==> src/rtl/duc_iq_mixer.sv <==
// duc_iq_mixer: 4-stage pipelined I/Q up-conversion mixer, I*cos -/+ Q*sin,
// followed by runtime shift with round-half-up and saturation to OW bits.
// Optional macro DUC_IQ_MIXER_OVF_CNT_EN adds a saturating 16-bit ovf_count.
module duc_iq_mixer #(
  parameter int unsigned DW  = 16,
  parameter int unsigned LW  = 16,
  parameter int unsigned OW  = 16,
  parameter int unsigned SHW = 5
) (
  input  logic                  clk,
  input  logic                  reset,
  input  logic                  s_valid,
  input  logic signed [DW-1:0]  I_data,
  input  logic signed [DW-1:0]  Q_data,
  input  logic signed [LW-1:0]  lo_cos,
  input  logic signed [LW-1:0]  lo_sin,
  input  logic                  lsb_sel,
  input  logic                  bypass,
  input  logic [SHW-1:0]        shift_sel,
  output logic                  m_valid,
  output logic signed [OW-1:0]  dac_out,
  output logic                  ovf,
`ifdef DUC_IQ_MIXER_OVF_CNT_EN
  output logic [15:0]           ovf_count,
`endif
  output logic                  ovf_sticky
);

  localparam int unsigned PW = DW + LW;  // product width
  localparam int unsigned SW = PW + 1;   // sum width, cannot overflow
  localparam int unsigned XW = SW + 1;   // headroom for the rounding add

  localparam logic signed [XW-1:0] SAT_MAX = {{(XW-OW+1){1'b0}}, {(OW-1){1'b1}}};
  localparam logic signed [XW-1:0] SAT_MIN = {{(XW-OW+1){1'b1}}, {(OW-1){1'b0}}};

  // stage 1 registers
  logic                 v1, lsb1, byp1;
  logic signed [DW-1:0] i1, q1;
  logic signed [LW-1:0] c1, s1;
  logic [SHW-1:0]       sh1;

  // stage 2 registers
  logic                 v2, lsb2;
  logic signed [PW-1:0] p_i2, p_q2;
  logic [SHW-1:0]       sh2;

  // stage 3 registers
  logic                 v3;
  logic signed [SW-1:0] sum3;
  logic [SHW-1:0]       sh3;

  // combinational intermediates
  logic signed [PW-1:0] p_i_c, p_q_c;
  logic signed [XW-1:0] ext_c, rnd_c, rounded_c, shifted_c;
  logic signed [OW-1:0] res_c;
  logic                 sat_c;

  // S1: capture valid plus sample-aligned data and controls
  always_ff @(posedge clk) begin
    if (reset) begin
      v1 <= 1'b0;
    end else begin
      v1 <= s_valid;
    end
    i1   <= I_data;
    q1   <= Q_data;
    c1   <= lo_cos;
    s1   <= lo_sin;
    lsb1 <= lsb_sel;
    byp1 <= bypass;
    sh1  <= shift_sel;
  end

  // S2 products; bypass places I at the same binary point as a full-scale LO product
  always_comb begin
    p_i_c = PW'(i1) * PW'(c1);
    p_q_c = PW'(q1) * PW'(s1);
    if (byp1) begin
      p_i_c = PW'(i1) <<< (LW - 1);
      p_q_c = '0;
    end
  end

  // S2: register products
  always_ff @(posedge clk) begin
    if (reset) begin
      v2 <= 1'b0;
    end else begin
      v2 <= v1;
    end
    p_i2 <= p_i_c;
    p_q2 <= p_q_c;
    lsb2 <= lsb1;
    sh2  <= sh1;
  end

  // S3: sideband sum at full precision
  always_ff @(posedge clk) begin
    if (reset) begin
      v3 <= 1'b0;
    end else begin
      v3 <= v2;
    end
    sum3 <= lsb2 ? (SW'(p_i2) + SW'(p_q2)) : (SW'(p_i2) - SW'(p_q2));
    sh3  <= sh2;
  end

  // S4 datapath: round half up, arithmetic shift, clamp
  always_comb begin
    ext_c     = XW'(sum3);
    rnd_c     = '0;
    if (sh3 != '0) begin
      rnd_c = XW'(1) <<< (sh3 - SHW'(1));
    end
    rounded_c = ext_c + rnd_c;
    if (32'(sh3) >= SW) begin
      shifted_c = {XW{sum3[SW-1]}};
    end else begin
      shifted_c = rounded_c >>> sh3;
    end
    sat_c = 1'b0;
    res_c = OW'(shifted_c);
    if (shifted_c > SAT_MAX) begin
      sat_c = 1'b1;
      res_c = OW'(SAT_MAX);
    end else if (shifted_c < SAT_MIN) begin
      sat_c = 1'b1;
      res_c = OW'(SAT_MIN);
    end
  end

  // S4: output register; idle cycles present mid-scale and no overflow
  always_ff @(posedge clk) begin
    if (reset) begin
      m_valid    <= 1'b0;
      dac_out    <= '0;
      ovf        <= 1'b0;
      ovf_sticky <= 1'b0;
    end else begin
      m_valid    <= v3;
      dac_out    <= v3 ? res_c : '0;
      ovf        <= v3 & sat_c;
      ovf_sticky <= ovf_sticky | (v3 & sat_c);
    end
  end

`ifdef DUC_IQ_MIXER_OVF_CNT_EN
  // saturating count of overflowed output samples
  always_ff @(posedge clk) begin
    if (reset) begin
      ovf_count <= '0;
    end else if (v3 && sat_c && (ovf_count != 16'hFFFF)) begin
      ovf_count <= ovf_count + 16'd1;
    end
  end
`endif

endmodule

==> config.mk <==
export PLATFORM = ihp-sg13g2
export DESIGN_NAME = duc_iq_mixer
export DESIGN_NICKNAME = d
export VERILOG_FILES = /design/src/rtl/duc_iq_mixer.sv
export SDC_FILE = /design/constraint.sdc
export NUM_CORES = 2
export LEC_CHECK = 0
export ABC_AREA = 1
export BUFFER_PORTS_ARGS = -buffer_cell sg13g2_buf_2
export CORE_ASPECT_RATIO = 1.1
export CORE_MARGIN = 20
export CORE_UTILIZATION = 65
export CTS_CLUSTER_DIAMETER = 50
export DETAILED_ROUTE_END_ITERATION = 16
export PLACE_DENSITY = 0.89
export SETUP_SLACK_MARGIN = 0.2
export SLEW_MARGIN = 20
export SYNTH_ARGS = -nofsm -noshare
export SYNTH_HDL_FRONTEND = slang
export SYNTH_SLANG_ARGS = --single-unit
==> constraint.sdc <==
create_clock -name clk -period 10.4 [get_ports clk]
set_input_delay 0.52 -clock clk [delete_from_list [all_inputs] [get_ports clk]]
set_output_delay 0.52 -clock clk [all_outputs]
set_load 0.03 [all_outputs]
# Word level (Yosys, flattened, before mapping)

Index checks and enable logic that the tools add are counted.
W data, S select, Z words.

Flip-flop bits (word level): 201
Memories kept: 0
Logic and storage cells: 45
Latch bits: 0
Output and inout port bits: 19
Memory bits (writable): 0
Input port bits: 74
Memory bits (read-only): 0

Add/subtract/negate cells: 4
Mux-type cells: 7
Order comparisons: 2
Equality and inequality tests: 0
Shifts and indexed selects: 2
Div/mod/pow operators: 0
$mul: 2
Reduce and logical (&&, ||, !) cells: 3
Bitwise operators: 3

Operator list:

| cell                    | count |
|---|---|
| $mul A16 B16 Y32        | 2 |
| $add A33 B34 Y34        | 1 |
| $gt A34 B16 Y1 const B  | 1 |
| $lt A34 B16 Y1 const B  | 1 |
| $mux W34                | 1 |
| $sshl A2 B5 Y34 const A | 1 |
| $sshr A34 B5 Y34        | 1 |
| $add A32 B32 Y33        | 1 |
| $mux W33                | 1 |
| $sub A32 B32 Y33        | 1 |
| $mux W32                | 1 |
| $mux W16                | 1 |
| $mux W15                | 1 |
| $reduce_bool A5 Y1      | 1 |
| $sub A5 B1 Y5 const B   | 1 |
| $reduce_or A3 Y1        | 1 |
| $mux W1                 | 2 |
| $reduce_or A2 Y1        | 1 |
| $and A1 B1 Y1           | 1 |
| $not A1 Y1              | 1 |
| $or A1 B1 Y1            | 1 |

# Logic depth before layout (Yosys ltp)

Depth after elaboration: 10
Depth in mapped cells: 56
Depth with buffers taken out: 51

# Least setup slack after synthesis

Ideal clock, no wire load.

Path type: register to register
From: reg sh3[1]
To: reg dac_out[13]
Setup time: 0.124 ns
Stages on the path, launching flop included: 54
Path buffers: 6
Period minus slack after synthesis: 3.706 ns
Setup slack: 6.694 ns
Data required time: 10.276 ns
Arrival time: 3.582 ns
Cells stage by stage: dfrbpq_1 > buf_8 > nor3_1 > buf_4 > nand2_2 > o21ai_1 > buf_4 > a21oi_1 > o21ai_1 > nand2_1 > nand2_2 > nand2_1 > nand2_2 > nand2_1 > nand2_1 > nand3_1 > nand2_2 > nand2_2 > [18 not listed] > buf_4 > nand3_1 > nand2_1 > nand2_1 > nand3_1 > nand2_1 > inv_1 > a21oi_1 > nand2_1 > nor2_1 > nand3_1 > nand2_1 > nand2_1 > nand2_1 > nand2_1 > buf_4 > buf_8 > a21oi_1

Longest elaborated chain between the ends: 8
Elaborated cells on any way between the ends: 10
Classes of those cells: add/sub: 2; order compare: 2; shift: 2; mux: 3; reduce/logical: 1

RTL lines:

| item                   | RTL line | text |
|---|---|---|
| start, declared        | 50       | `logic [SHW-1:0] sh3;` |
| start signal, assigned | 105      | `sh3 <= sh2;` |
| $sub A5 B1 Y5          | 113      | `rnd_c = XW'(1) <<< (sh3 - SHW'(1));` |
| $sshl A2 B5 Y34        | 113      |  |
| $mux W34               | 112      | `if (sh3 != '0) begin` |
| $add A33 B34 Y34       | 115      | `rounded_c = ext_c + rnd_c;` |
| $sshr A34 B5 Y34 *     | 119      | `shifted_c = rounded_c >>> sh3;` |
| $lt A34 B16 Y1         | 126      | `end else if (shifted_c < SAT_MIN) begin` |
| $mux W16               | 126      |  |
| $mux W15 *             | 123      | `if (shifted_c > SAT_MAX) begin` |
| end signal, assigned   | 141      | `dac_out <= v3 ? res_c : '0;` |
| end, declared          | 21       | `output logic signed [OW-1:0] dac_out,` |

Mark *: on every way between the ends. The rest lies on a longest branch, timed or not.
A chain may end at the register's enable or synchronous reset.

# Final worst setup path

From: reg sh3[2]
To: reg dac_out[5]

The elaborated chain is that of the path after synthesis.

==> run_results.csv <==
group,metric,value,unit
status,status,"finished clean",
place,post-place-ws,5.639,ns
clock_tree,cts_buffer_depth,3,
sta,setup_tns,0,ns
critical_path,critPathKind,"flop to flop",
clock_tree,cts_buffers,48,
sta,fanout_violations,0,
critical_path,critPathTopFamily,"simple AND/OR/NAND/NOR gates",
sta,fin_crit_sh,47.19,%
routing,dr.pass1.iters,5,
clock_tree,clockRootBuffer,"buf_16",
sta,fmax,203.8,MHz
logic_synthesis,yosysUniqueCellTypes,38,
floorplanning,die_w,329.7,um
clock_tree,cts-hold-fix-buffers,0,
sta,hold_slack,0.1927,ns
finish,n_fill_cell,4607,
place,dp_hpwl,91.57,mm
flow_run,drv_cap,0,
place,io_buffers,92,
clock_tree,cts_setup_buffers,0,
logic_synthesis,syn_inst,5458,
logic_synthesis,yosysMostFrequentCell,"nand2_1",
logic_synthesis,synth_top_cell_area_share,16.41,%
logic_synthesis,synthMuxAreaShare,0.2419,%
routing,post_drt_wl_per_cell,18.88,um
routing,drcViolationCount,0,
logic_synthesis,yosys-top-cells-area,"dfrbpq_1, xnor2_1, nand2_1",
floorplanning,initial_utilization,66.08,%
sta,drv_slew,0,
sta,period_needed,4.907,ns
global_route,grt_overflow,0,
critical_path,r2r_slack,5.49,ns
finish,drive_above_1_share,4.281,%
floorplanning,die_y,358.7,um
global_route,track_usage,11.84,%
min_path,hp-class,"flop to flop",
place,gp_congestion,0.4862,
logic_synthesis,yosys-top-cells-count,"nand2_1, inv_1, xnor2_1",
routing,wl_metal3,42.07,mm
floorplanning,taps,0,
critical_path,crit_path_end_kind,"flop",
finish,area.growth.synth_to_final,5.999,%
logic_synthesis,synth_comb_area_leader,"simple AND/OR/NAND/NOR gates",
critical_path,crit_required,10.54,ns
logic_synthesis,ys_seq_area_share,16.41,%
finish,fin_nets,5819,
routing,antenna_left,0,
finish,num_antenna_cells,0,
sta,setup_violations,0,
logic_synthesis,synth_simple_gate_area_share,33.40,%
critical_path,cpPeakStageDelay,0.43,ns
finish,final_util,70.04,%
sta,fin_ws,5.493,ns
global_route,antenna_found_initial,0,
critical_path,slowest_stage,"nor3_1",
logic_synthesis,synth_top_flop_cell,"dfrbpq_1",
logic_synthesis,yosysWarnings,1,
logic_synthesis,synth-compound-area-share,13.01,%
logic_synthesis,synth_seq_cells,201,
clock_tree,clkSlewWorstSetupHoldPaths,0.02,ns
logic_synthesis,avgSynthCellArea,10.99,um^2
floorplanning,fp-row-count,83,
global_route,first_global_vias,29990,
routing,wirelength_metal2,59.20,mm
clock_tree,cts_tree,"done",
routing,wl,108.9,mm
logic_synthesis,yosysTopAreaCell,"dfrbpq_1",
logic_synthesis,yosys.area_share.xor_xnor,26.42,%
global_route,grt_pass1_wl,176.0,mm
critical_path,arrival,5.05,ns
sta,rsz0062_at_grt,"no",
routing,drt-initial-drc-count,1778,
clock_tree,clk_latency,0.28,ns
sta,tightest_slew,0.4963,ns
logic_synthesis,netlist_area,60000,um^2
sta,finalHoldViolCount,0,
clock_tree,htreeDepth,3,
critical_path,worstSetupStartpointType,"flop",
clock_tree,cts.sinks,201,
floorplanning,dieArea,118200,um^2
global_route,grt_max_degree,9,
routing,vias_per_cell,5.618,
clock_tree,cts_resized,0,
sta,slew_headroom,80.21,%
floorplanning,core_area,90810,um^2
critical_path,crit_top_cell,"nand2_1",
floorplanning,num_io_pins,93,
critical_path,cp_num_buf_inv,2,
critical_path,critPathMaxFanout,8,
routing,num_vias,32420,
routing,metal4_length,7.662,mm
sta,worst_clock_skew,0.009039,ns
-- stage by stage --
| step | area (um^2) | instances |
|---|---|---|
| floorplan | 61450 | 5658 |
| global placement | 60680 | 5695 |
| detailed placement | 60680 | 5695 |
| CTS | 63600 | 5770 |
| global route | 63600 | 5770 |
| finish | 63600 | 5770 |
-- registers in the layout, indices dropped and copies added, names as in the netlist, 5 cells and up --
name     flops
sum3        33
p_i2        32
p_q2        32
c1          16
dac_out     16
i1          16
q1          16
s1          16
sh1          5
sh2          5
sh3          5
-- per-layer routing --
layer | part of all wire [%] | up-vias | global-route usage (%)
Metal5 | 0.00092 | - | 0
Metal1 | - | 17410 | -
Metal3 | 39 | 1235 | 17.13
Metal4 | 7.0 | 2 | 0.5148
Metal2 | 54 | 13770 | 31.17
-- path summary, 6_finish.rpt --
check / depth (start not counted) / to / start
max: 48 / dac_out[5]$_SDFF_PP0_ / sh3[2]$_DFF_P_
min: 0 / sh2[1]$_DFF_P_ / sh1[1]$_DFF_P_
max reg2reg: 48 / dac_out[5]$_SDFF_PP0_ / sh3[2]$_DFF_P_
min reg2reg: 0 / sh2[1]$_DFF_P_ / sh1[1]$_DFF_P_
-- area by class of cell --
type                       instances  area [um^2]  share of cell area (%)
sequential                       201         9847                   15.48
timing repair buffer             285         2235                   3.515
multi-input combinational       4410        43850                   68.94
tie                              201         1459                   2.294
clock buffer                      64         2838                   4.462
clock inverter                    11        88.91                  0.1398
inverter                         598         3290                   5.172
-- cells by family (layout without fill, tap and decap cells) --
logic type | after synthesis | in the layout
simple gates | 2513 | 2513
buf+inv | 846 | 958
xor+xnor | 1092 | 1092
compound gates | 797 | 797
mux | 8 | 8
flops | 201 | 201
other cells | 1 | 201
-- layout by cell type, fill, tap and decap left out, drive strengths merged, types with 68 or more instances in the layout --
master / n
tiehi: 201
dfrbpq: 201
nand2b: 162
inv: 609
nand3: 248
and2: 164
nor2: 505
o21ai: 225
xor2: 514
xnor2: 578
nand2: 1198
a21oi: 400
buf: 349
nor3: 68
a21o: 132
nor2b: 122
Power is left out: the tool's default activity adds up to more than one toggle a clock period on the data nets, which glitch-free logic cannot reach.
